File: src/rtl/led_flow_sequencer.sv
// led_flow_sequencer: moving one-hot head for the flow LED mode, with prescaler, step rate, direction and restart.
// Optional ping-pong motion is compiled in with `define LED_FLOW_BOUNCE_EN.
module led_flow_sequencer #(
  parameter int LED_NUM   = 8,
  parameter int TICK_DIV  = 12000,
  parameter int STEP_BASE = 50
) (
  input  logic               clk,
  input  logic               rst,
  input  logic               enable,
  input  logic               dir,
  input  logic [1:0]         speed,
  input  logic               restart,
  input  logic               bounce,
  output logic [LED_NUM-1:0] led_select,
  output logic [3:0]         pos,
  output logic               step
);
  localparam int PW = $clog2(TICK_DIV);
  localparam int SW = $clog2(STEP_BASE * 4 + 1);
  localparam logic [3:0] LAST = 4'(LED_NUM - 1);
  typedef enum logic {FWD, REV} state_t;
  state_t st, st_nxt;
  logic [PW-1:0] pre;
  logic [SW-1:0] scnt, lim;
  logic tick, do_step, bnc, fwd_end, rev_end;
  logic [3:0] pos_nxt;
  assign tick = enable && pre == PW'(TICK_DIV - 1);
  assign lim = SW'(STEP_BASE) * (SW'(speed) + SW'(1)) - SW'(1);
  assign do_step = tick && scnt >= lim;
`ifdef LED_FLOW_BOUNCE_EN
  assign bnc = bounce;
  assign fwd_end = bounce && st == FWD && pos == LAST;
  assign rev_end = bounce && st == REV && pos == 4'd0;
`else
  logic unused_bounce;
  assign unused_bounce = bounce;
  assign bnc = 1'b0;
  assign fwd_end = 1'b0;
  assign rev_end = 1'b0;
`endif
  // Bounce mode keeps its own state and flips it only when a step hits an end.
  always_comb begin
    st_nxt = !bnc ? state_t'(dir) : (do_step && fwd_end) ? REV : (do_step && rev_end) ? FWD : st;
    pos_nxt = fwd_end ? LAST - 4'd1 :
              rev_end ? 4'd1 :
              st == FWD ? (pos == LAST ? 4'd0 : pos + 4'd1) :
                          (pos == 4'd0 ? LAST : pos - 4'd1);
  end
  always_ff @(posedge clk or posedge rst) begin
    if (rst) begin
      pre        <= '0;
      scnt       <= '0;
      st         <= FWD;
      pos        <= 4'd0;
      led_select <= LED_NUM'(1);
      step       <= 1'b0;
    end else if (restart) begin
      pre        <= '0;
      scnt       <= '0;
      st         <= state_t'(dir);
      pos        <= dir ? LAST : 4'd0;
      led_select <= dir ? LED_NUM'(1) << LAST : LED_NUM'(1);
      step       <= 1'b0;
    end else if (enable) begin
      pre  <= tick ? '0 : pre + PW'(1);
      scnt <= do_step ? '0 : tick ? scnt + SW'(1) : scnt;
      st   <= st_nxt;
      step <= do_step;
      if (do_step) begin
        pos        <= pos_nxt;
        led_select <= LED_NUM'(1) << pos_nxt;
      end
    end else begin
      step <= 1'b0;
    end
  end
endmodule

File: config.mk
export PLATFORM = ihp-sg13g2
export DESIGN_NAME = led_flow_sequencer
export DESIGN_NICKNAME = d
export VERILOG_FILES = /design/src/rtl/led_flow_sequencer.sv
export SDC_FILE = /design/constraint.sdc
export NUM_CORES = 1
export LEC_CHECK = 0
export BUFFER_PORTS_ARGS = -buffer_cell sg13g2_buf_1
export CAP_MARGIN = 20
export CORE_MARGIN = 24
export CORE_UTILIZATION = 53
export DETAILED_ROUTE_END_ITERATION = 10
export PLACE_DENSITY = 0.78
export SETUP_SLACK_MARGIN = 0.1
export SYNTH_ARGS = -nofsm -noshare
export SYNTH_HDL_FRONTEND = slang
export SYNTH_SLANG_ARGS = --single-unit
File: constraint.sdc
create_clock -name clk -period 1.3 [get_ports clk]
set_input_delay 0.195 -clock clk [delete_from_list [all_inputs] [get_ports clk]]
set_output_delay 0.195 -clock clk [all_outputs]
set_load 0.02 [all_outputs]
# == Yosys cells after proc, flatten, opt, wreduce, memory -nomap -nowiden ==
# Cells that the tools add are included.
# classes
n_eq_ne,2
multipliers,1
n_reduce_logical,8
shift,1
order_cmp,1
n_mux,22
n_addsub,6
# ops
op,n
$mux 8,8
$mux 14,3
$mux 4,6
$add 14x1->14 const B,1
$eq 14x14->1 const B,1
$add 8x1->8 const B,1
$ge 8x8->1,1
$shl 1x4->8 const A,1
$sub 8x1->8 const B,1
$mul 5x3->7 const A,1
$add 4x1->4 const B,1
$eq 4x3->1 const B,1
$logic_not 4->1,1
$mux 1,4
$reduce_and 2->1,2
$reduce_bool 2->1,2
$sub 4x1->4 const B,1
$add 2x1->3 const B,1
$mux 3,1
$reduce_bool 3->1,1
$logic_and 1x1->1,2
# totals
ff_bits,36
output_inout_bits,13

# == Depth between registers and ports, before layout ==
# Gate-level depths: netlist of the first run.
# depth
word_depth,8
mapped_depth,8
mapped_depth_nobuf,6

# == Worst setup path before layout of the first run ==
# OpenSTA, ideal clock, no wires.
# synth_timing
kind,input to register
startpoint,in enable
endpoint,reg led_select[0]
slack_ns,0.003
path_stages,7
t_arrival_ns,1.175
path_buffers,1
required_ns,1.178
setup_time_ns,0.122
cell_sequence,buf_8 nand4_1 nor4_2 nand2_2 a21oi_2 mux2_1 mux2_1
# synth_via
elab_chain_len,4
# synth_lines
item,line_no,rtl
from (decl),10,"input logic enable,"
$logic_and 1x1->1,28,assign tick = enable && pre == PW'(TICK_DIV - 1);
$logic_and 1x1->1,30,assign do_step = tick && scnt >= lim;
$reduce_bool 2->1 (no source line),-,
$reduce_and 2->1 (no source line) (*),-,
to (signal assigned),63,led_select <= dir ? LED_NUM'(1) << LAST : LED_NUM'(1);
to (signal assigned),72,led_select <= LED_NUM'(1) << pos_nxt;
to (decl),15,"output logic [LED_NUM-1:0] led_select,"
# Every way passes the cells marked *; elsewhere a longest branch is shown, timed or not.
# A chain may end at the register's enable or synchronous reset.

# == Worst setup path after layout of the first run ==
# layout_timing
startpoint,reg pre[1]
endpoint,reg led_select[7]
# layout_via
elab_chain_len,5
# layout_lines
item,line_no,rtl
from (decl),24,logic [PW-1:0] pre;
from (signal assigned),66,pre <= tick ? '0 : pre + PW'(1);
$eq 14x14->1,28,
$logic_and 1x1->1,28,
$logic_and 1x1->1,30,
$reduce_bool 2->1 (no source line),-,
$reduce_and 2->1 (no source line),-,
# Every way passes these cells.

==> reports/metrics.yaml, run 1 <==
status: "completed"
grt_start_max_net_pins: 9
max_freq_ghz: 0.803
wl_per_cell_um: 21.6
grtUsageTotal: 0.0498
start_kind: "register"
drive_above_1_share: 0.156
power_density_nw_per_um2: 518
relSlewSlack: 0.894
finalCriticalPeriod_ns: 1.25
synth.avg_cell_area_um2: 15.9
p_switching_mw: 0.362
cap_violations: 0
vias: 1736
cts_tree: "done"
viasPerCell: 6.01
taps: 0
setup_viol_count_final: 0
final_max_slew_viol_count: 0
hold_viol_final: 0
portBuffers: 19
antenna_found_initial: 0
first_global_vias: 1724
cts_buffers: 9
n_antenna_cell: 0
critical_path.max_fanout: 4
crit_path_end_kind: "register"
drtIter0Drc: 97
hold_path_depth: 2
synth_top_area_share: 0.494
hold_buffers: 0
cts_root_buf: "buf_4"
die_w_um: 130
holdCritPathClass: "input pin to register"
clkTransAtPathRegs_ns: 0.05
clockBufferDepth: 2
swShare: 0.165
worst_pin_slew_ns: 0.267
synth.yosys.warnings: 1
syn_nets: 232
syn_area_um2: 3570
dieArea_um2: 16900
pwr-share-seq: 0.699
crit_chain: "nand4_1 -> nor2_2 -> nand2_2 -> a21oi_2 -> buf_2 -> mux2_1 -> a21oi_1"
cpMaxStageDelayCell: "dfrbpq_1"
timing.critical_path.buf_inv: 1
drtPass1Iterations: 4
ir_worst_vdd_v: 0.00376
p_clk_frac: 0.244
final_nets: 295
core_area_um2: 6480
cts_sinks: 36
io_pins: 21
path_depth: 7
drt_wl_total_um: 6230
p_leak_nw: 160
yosys_most_used_dff: "dfrbpq_1"
crit_required_ns: 1.40
critPathMaxStageDelay_ns: 0.22
synthTopCellsByArea: "dfrbpq_1, nand2_1, o21ai_1, nor2_1, xnor2_1"
place_inst: 259
synth-seq-cells: 36
drc_errors: 0
critical_path.top_delay_family: "simple AND/OR/NAND/NOR gates"
power_frac_comb: 0.057
syn_to_final_growth_pct: 18.5
ys_types: 29
row_count: 21
die_h_um: 130
rsz0062_at_grt: "true"
gp_congestion: 0.479
synth_seq_area_share: 0.494
insertion_delay_ns: 0.22
ant_nets: 0
drv_fanout: 0
finalCritPeriodShare: 0.958
internal_power_mw: 1.83
syn_inst: 224
hpwl_um: 4270
overflow: 0
fill_cells: 331
clock_tree.htree_level_count: 3
totalPowerFinal_mw: 2.19
ff2ff_path_depth: 7
grt_first_pass_wirelength_um: 9810
final_common_cell: "buf_1"
critPathKind: "register to register"
critPathArrivalTime_ns: 1.35
yosysTopAreaCell: "dfrbpq_1"
start_util: 0.551
final_cell_mix: "buf_1, dfrbpq_1, nand2_1"
instances_no_fill: 289
skew_ns: 0.00903
==> flip-flops by register name, indices dropped and copies added, names as in the netlist <==
signal / flops
led_select: 8
step: 1
pre: 14
scnt: 8
st: 1
pos: 4
==> metrics by stage <==
step,hold slack (ns),util,setup WS (ns),instance area (um2),TNS (ns)
after floorplan,0.296,-,0.0695,3590,0
after global placement,0.288,0.592,0.0358,3830,0
after detailed placement,0.294,0.592,-0.0101,3830,-0.0146
after CTS,0.188,0.628,0.0854,4070,0
after global routing,0.183,0.652,-0.0632,4230,-0.280
final,0.190,0.652,0.0541,4230,0
==> timing repair <==
| item | 4_1_cts | 5_1_grt |
|---|---|---|
| setup buffers | 7 | 10 |
| cloned | 0 | 0 |
| endpoints found under the hold margin | 0 | 0 |
| pin swaps | 5 | 10 |
| endpoints found under the setup margin | 15 | 27 |
| resized for setup | 10 | 17 |
==> cell families after synthesis <==
logic type,synth area share
AND/OR/NAND/NOR,0.270
AO/OA/AOI/OAI,0.106
flip-flops,0.494
buffers and inverters,0.0443
XOR/XNOR,0.0651
multiplexers,0.0203
==> cell type report <==
cell class | instances | area (um2) | area share
Clock buffer | 9 | 131 | 0.0309
Clock inverter | 4 | 21.8 | 0.00515
Sequential cell | 36 | 1780 | 0.422
Inverter | 11 | 59.9 | 0.0142
Multi-Input combinational cell | 168 | 1710 | 0.405
Timing Repair Buffer | 61 | 519 | 0.123
==> final timing paths <==
kind                                             endpoint                      start  slack, ns
worst max register to register  led_select[7]$_DFFE_PP0P_         pre[1]$_DFFE_PP0P_       0.05
worst min register to register  led_select[3]$_DFFE_PP0P_  led_select[3]$_DFFE_PP0P_       0.30
max in group asynchronous              pre[9]$_DFFE_PP0P_                        rst       0.71
worst max-delay path            led_select[7]$_DFFE_PP0P_         pre[1]$_DFFE_PP0P_       0.05
worst min-delay path                       st$_DFFE_PP0P_                        dir       0.19
min in group asynchronous       led_select[5]$_DFFE_PP0P_                        rst       0.32
==> synthesized netlist by cell type, types with 3 or more instances <==
library cell,number
a21oi_1,15
nor2b_1,7
nand3_1,10
buf_1,7
inv_1,11
o21ai_1,18
and2_1,7
dfrbpq_1,36
a221oi_1,3
nand4_1,6
nor2_1,22
xor2_1,6
nor3_1,9
nand2b_1,10
mux2_1,4
nand2_1,26
xnor2_1,10
==> power groups by stage <==
stage          clock network (mW)  registers (mW)  logic (mW)
3_5_place_dp                    0            1.55       0.124
5_1_grt                     0.598            1.53       0.138
6_report                    0.535            1.53       0.125
3_3_place_gp                    0            1.55       0.123
4_1_cts                     0.538            1.53       0.125
2_1_floorplan                   0            1.55      0.0840
==> layer usage <==
layer,vias up,wire length [um],GRT usage
Metal1,921,-,-
Metal2,770,3370,0.130
Metal3,45,2620,0.0746
Metal4,0,234,0.000532
Metal5,-,0,0
Power figures use the tool's default switching activity.
==> run 2: changes to the inputs <==
--- a/config.mk
+++ b/config.mk
@@ -7,10 +7,12 @@
 export LEC_CHECK = 0
 export BUFFER_PORTS_ARGS = -buffer_cell sg13g2_buf_1
 export CAP_MARGIN = 20
+export CELL_PAD_IN_SITES_DETAIL_PLACEMENT = 0
+export CELL_PAD_IN_SITES_GLOBAL_PLACEMENT = 2
 export CORE_MARGIN = 24
-export CORE_UTILIZATION = 53
+export CORE_UTILIZATION = 39
 export DETAILED_ROUTE_END_ITERATION = 10
-export PLACE_DENSITY = 0.78
+export PLACE_DENSITY_LB_ADDON = 0.1
 export SETUP_SLACK_MARGIN = 0.1
 export SYNTH_ARGS = -nofsm -noshare
 export SYNTH_HDL_FRONTEND = slang
==> constraint.sdc (replaced) <==
create_clock -name clk -period 1.33 [get_ports clk]
set_input_delay 0.1995 -clock clk [delete_from_list [all_inputs] [get_ports clk]]
set_output_delay 0.1995 -clock clk [all_outputs]
set_load 0.02 [all_outputs]
==> run 2 against run 1 <==
Net effect: sequential cell count unchanged; first-iteration DRC count increased by 110%; critical path depth unchanged; count of clock-buffer cells in the layout unchanged; global-route usage decreased by 0.19 points; wire length increased by 9.2%; worst setup slack improved by 0.036 ns; sequential power about the same; highest routed layer unchanged; critical path type unchanged; largest power group unchanged; clock power decreased by 4.3%; register-to-register slack improved by 0.04 ns; clock skew decreased by 0.0048 ns; cell count increased by 1.0%.
==> reports/metrics.yaml, run 2 (synthesized netlist as in run 1, its figures left out) <==
final_cell_mix: "buf_1, dfrbpq_1, nand2_1"
die_h_um: 144
final_nets: 298
row_count: 24
critPathMaxStageDelay_ns: 0.20
holdCritPathClass: "input pin to register"
start_util: 0.412
worst_pin_slew_ns: 0.276
grtUsageTotal: 0.0479
dpl_cell_area_um2: 3860
r2r_slack_ns: 0.09
power_density_nw_per_um2: 505
seq_area_um2: 1780
timing.critical_path.buf_inv: 1
cap_violations: 0
min_from: "dir"
p_leak_nw: 293
multi_input_area_um2: 1700
rsz0062_at_grt: "true"
crit_required_ns: 1.44
relSlewSlack: 0.890
fill_cells: 527
place_inst: 265
finalCriticalPeriod_ns: 1.24
totalPowerFinal_mw: 2.13
viasPerCell: 5.92
insertion_delay_ns: 0.22
gp_congestion: 0.450
core_area_um2: 8670
critical_path.top_delay_family: "compound AO/OA/AOI/OAI gates"
ff2ff_path_depth: 7
io_pins: 21
hold_path_depth: 2
fin_hold_ws_ns: 0.207
drt_wl_total_um: 6800
holdPathEnd: "st$_DFFE_PP0P_"
setup_viol_count_final: 0
clock_tree.htree_level_count: 3
drv_fanout: 0
ant_nets: 0
drive_above_1_share: 0.151
instances_no_fill: 292
hpwl_um: 5000
largest_reg_flops: 14
wl_per_cell_um: 23.3
grt_first_pass_wirelength_um: 10700
syn_to_final_growth_pct: 18.3
cts_root_buf: "buf_4"
reg2reg_to: "led_select[0]$_DFFE_PP1P_"
status: "completed"
clockBufferDepth: 2
vias: 1728
crit_path_end_kind: "register"
die_w_um: 144
finalCritPeriodShare: 0.932
largest_register: "pre"
top_regs: "pre (14), led_select (8), scnt (8)"
clkTransAtPathRegs_ns: 0.04
first_global_vias: 1718
max_freq_ghz: 0.806
cts_tree: "done"
taps: 0
overflow: 0
critPathArrivalTime_ns: 1.35
post-route-cell-area_um2: 4220
critical_path.max_fanout: 5
drc_errors: 0
critPathKind: "register to register"
drtPass1Iterations: 4
ir_worst_vdd_v: 0.00268
n_antenna_cell: 0
antenna_found_initial: 0
crit_chain: "nand2b_1 -> a221oi_1 -> o21ai_1 -> a21oi_2 -> buf_1 -> mux2_1 -> mux2_1"
grt_start_max_net_pins: 9
r2r_start: "scnt[4]$_DFFE_PP0P_"
cpMaxStageDelayCell: "dfrbpq_2"
portBuffers: 19
start_kind: "register"
cts_sinks: 36
skew_ns: 0.00423
final_common_cell: "buf_1"
final_max_slew_viol_count: 0
cp_common_cell: "mux2_1"
dieArea_um2: 20600
cts_buffers: 9
drtIter0Drc: 204
hold_viol_final: 0
[run 2: worst max-delay path by stage]
stage	slack (ns)	cells past startpoint	end	startpoint
4_1_cts	0.08	7	led_select[7]$_DFFE_PP0P_	pre[6]$_DFFE_PP0P_
2_1_floorplan	0.1	7	led_select[0]$_DFFE_PP1P_	enable
6_report	0.09	7	led_select[0]$_DFFE_PP1P_	scnt[4]$_DFFE_PP0P_
3_5_place_dp	-0.02	8	step$_DFF_PP0_	speed[0]
3_3_place_gp	0.02	8	step$_DFF_PP0_	speed[0]
5_1_grt	-0.01	7	led_select[0]$_DFFE_PP1P_	scnt[4]$_DFFE_PP0P_
[run 2: report_power, final]
part           internal, mW  total, mW  switching, mW
sequential             1.48       1.50         0.0151
clock                 0.257      0.512          0.255
combinational        0.0474      0.122         0.0746
[run 2: area by class of cell]
type                            instances  area share
Inverter                               11      0.0142
Sequential cell                        36       0.422
Multi-Input combinational cell        168       0.403
Timing Repair Buffer                   64       0.125
Clock inverter                          4     0.00516
Clock buffer                            9      0.0310
[run 2: per-layer routing]
metal | vias up | wire length, um | global-route usage
Metal1 | 924 | - | -
Metal4 | 0 | 189 | 0
Metal2 | 774 | 3790 | 0.126
Metal5 | - | 0 | 0
Metal3 | 30 | 2830 | 0.0716
[run 2: worst register-to-register path: cells and delay by family, from the launching register on]
family | cells | stage delay (ns)
muxes | 2 | 0.27
and+or+nand+nor | 1 | 0.08
buffers and inverters | 1 | 0.12
DFF | 1 | 0.20
AOI/OAI and AO/OA | 3 | 0.45
[run 2: repair_timing]
action,CTS,global route
hold buffers,0,0
gates resized for setup,9,17
pin swaps,8,14
endpoints found under the setup margin,14,24
setup buffers,7,7
[run 2: through the flow]
step,worst slack (ns),TNS [ns],utilization
5_1_grt,-0.0126,-0.0138,0.487
2_1_floorplan,0.0950,0,-
3_3_place_gp,0.0174,0,0.445
3_5_place_dp,-0.0151,-0.0394,0.445
4_1_cts,0.0849,0,0.472
6_report,0.0899,0,0.487
==> run 3: changes to the inputs <==
--- a/config.mk
+++ b/config.mk
@@ -9,8 +9,9 @@
 export CAP_MARGIN = 20
 export CELL_PAD_IN_SITES_DETAIL_PLACEMENT = 0
 export CELL_PAD_IN_SITES_GLOBAL_PLACEMENT = 2
-export CORE_MARGIN = 24
+export CORE_MARGIN = 20
 export CORE_UTILIZATION = 39
+export CTS_CLUSTER_SIZE = 7
 export DETAILED_ROUTE_END_ITERATION = 10
 export PLACE_DENSITY_LB_ADDON = 0.1
 export SETUP_SLACK_MARGIN = 0.1
==> run 3 against run 2 <==
Net effect: register-to-register slack better by 0.02 ns; combinational power grew 4%; highest routed layer unchanged; clock power rose by 1%; via count shrank 0.23%; worst setup slack gained 0.018 ns; first-iteration DRC count fell by 54%; wire length down 3.8%; core utilization grew 1.1 points; fmax up 1.5%.
==> reports/metrics.yaml, run 3 (synthesized netlist as in run 1, its figures left out) <==
status: "completed"
final_core_util: 0.497
die_h_um: 136
pwr-share-seq: 0.698
p_leak_nw: 283
holdPathEnd: "st$_DFFE_PP0P_"
cts_buffers: 9
portBuffers: 19
final_common_cell: "buf_1"
n_antenna_cell: 0
dieArea_um2: 18400
hold_path_depth: 2
crit_path_end_kind: "register"
swShare: 0.165
overflow: 0
grt_start_max_net_pins: 9
grtUsageTotal: 0.0529
ff2ff_path_depth: 8
p_switching_mw: 0.352
drtPass1Iterations: 4
rsz0062_at_grt: "true"
die_w_um: 136
timing.critical_path.buf_inv: 2
clock_tree.htree_level_count: 3
critical_path.max_fanout: 7
place_inst: 274
r2r_slack_ns: 0.11
finalCritPeriodShare: 0.919
cts_root_buf: "buf_4"
cts_sinks: 36
io_pins: 21
final_max_slew_viol_count: 0
clockBufferDepth: 2
holdCritPathClass: "input pin to register"
largest_reg_flops: 14
fin_hold_ws_ns: 0.190
final_cell_mix: "buf_1, dfrbpq_1, nand2_1"
gp_congestion: 0.492
row_count: 24
cap_violations: 0
first_global_vias: 1773
drt_wl_total_um: 6550
crit_chain: "nand4_1 -> nor4_2 -> nand2_2 -> a21oi_2 -> buf_8 -> buf_8 -> nand4_1 -> o21ai_1"
drv_fanout: 0
clkTransAtPathRegs_ns: 0.04
fill_cells: 537
finalCriticalPeriod_ns: 1.22
p_clk_frac: 0.242
setup_viol_count_final: 0
top_regs: "pre (14), led_select (8), scnt (8)"
reg2reg_to: "led_select[2]$_DFFE_PP0P_"
skew_ns: 0.00659
grt_first_pass_wirelength_um: 10600
antenna_found_initial: 0
cts_tree: "done"
pre_cts_ws_ns: -0.0327
wl_per_cell_um: 22.0
syn_to_final_growth_pct: 20.2
taps: 0
insertion_delay_ns: 0.23
max_freq_ghz: 0.818
final_nets: 303
start_util: 0.414
drive_above_1_share: 0.145
largest_register: "pre"
relSlewSlack: 0.896
r2r_start: "pre[6]$_DFFE_PP0P_"
ant_nets: 0
core_area_um2: 8620
hpwl_um: 4910
hold_buffers: 0
min_from: "dir"
worst_pin_slew_ns: 0.262
drc_errors: 0
power_frac_comb: 0.060
power_density_nw_per_um2: 499
cpMaxStageDelayCell: "dfrbpq_2"
drtIter0Drc: 94
ir_worst_vdd_v: 0.00644
critPathKind: "register to register"
internal_power_mw: 1.79
hold_viol_final: 0
instances_no_fill: 297
critical_path.top_delay_family: "simple AND/OR/NAND/NOR gates"
critPathArrivalTime_ns: 1.32
critPathMaxStageDelay_ns: 0.20
crit_required_ns: 1.43
setup_ws_ns: 0.108
crit_start: "pre[6]$_DFFE_PP0P_"
vias: 1724
start_kind: "register"
viasPerCell: 5.80
run 3: cell types whose count changed in the layout (fill, tap and decap cells not counted):
cell and delta:
buf_1 +1, buf_2 +3, buf_4 -2, buf_8 +3
dfrbpq_1 +5, dfrbpq_2 -5, nand2_1 +1, nand2_2 -1
nor3_1 -1, nor3_2 +1
run 3: worst max-delay path by stage:
| stage | endpoint | depth (start not counted) |
|---|---|---|
| after floorplan | led_select[0]$_DFFE_PP1P_ | 7 |
| after global placement | step$_DFF_PP0_ | 8 |
| after detailed placement | led_select[2]$_DFFE_PP0P_ | 8 |
| after CTS | step$_DFF_PP0_ | 8 |
| after global routing | led_select[2]$_DFFE_PP0P_ | 8 |
| final | led_select[2]$_DFFE_PP0P_ | 8 |
run 3: what timing repair did:
item / in CTS / in global routing
setup buffers: 3 / 7
endpoints found under the setup margin: 16 / 25
cloned: 0 / 0
pin swaps: 2 / 20
resized for setup: 3 / 29
run 3: per-stage QoR:
stage	setup TNS, ns	instance area (um2)	power (mW)
final	0	4290	2.14
after global routing	0	4290	2.22
after CTS	0	4100	2.16
after detailed placement	-0.0972	3900	1.64
after global placement	0	3900	1.63
after floorplan	0	3590	1.60
run 3: final cells by class:
class | instances | area [um2] | share of cell area
repair buffers | 69 | 602 | 0.140
flip-flops and latches | 36 | 1770 | 0.413
clock inverters | 4 | 21.8 | 0.00508
inverters | 11 | 59.9 | 0.0140
clock buffers | 9 | 131 | 0.0305
multi-input cells | 168 | 1700 | 0.397
run 3: power groups by stage:
stage,registers (mW),clock network [mW],logic [mW]
3_3_place_gp,1.51,0,0.121
6_report,1.49,0.519,0.127
3_5_place_dp,1.51,0,0.124
5_1_grt,1.50,0.585,0.143
4_1_cts,1.49,0.544,0.125
2_1_floorplan,1.51,0,0.0821
run 3: per-layer routing:
layer | GRT usage | up-vias | share of wire | wire length (um)
Metal2 | 0.130 | 758 | 0.53 | 3450
Metal4 | 0 | 0 | 0.026 | 171
Metal3 | 0.0865 | 30 | 0.45 | 2930
Metal5 | 0 | - | 0 | 0
Metal1 | - | 936 | - | -
run 3: worst reg2reg max path, stage by stage (launching register included):
cell and delay [ns]:
dfrbpq_2 0.20, nand4_1 0.14, nor4_2 0.18, nand2_2 0.11
a21oi_2 0.08, buf_8 0.10, buf_8 0.07, nand4_1 0.14
o21ai_1 0.07
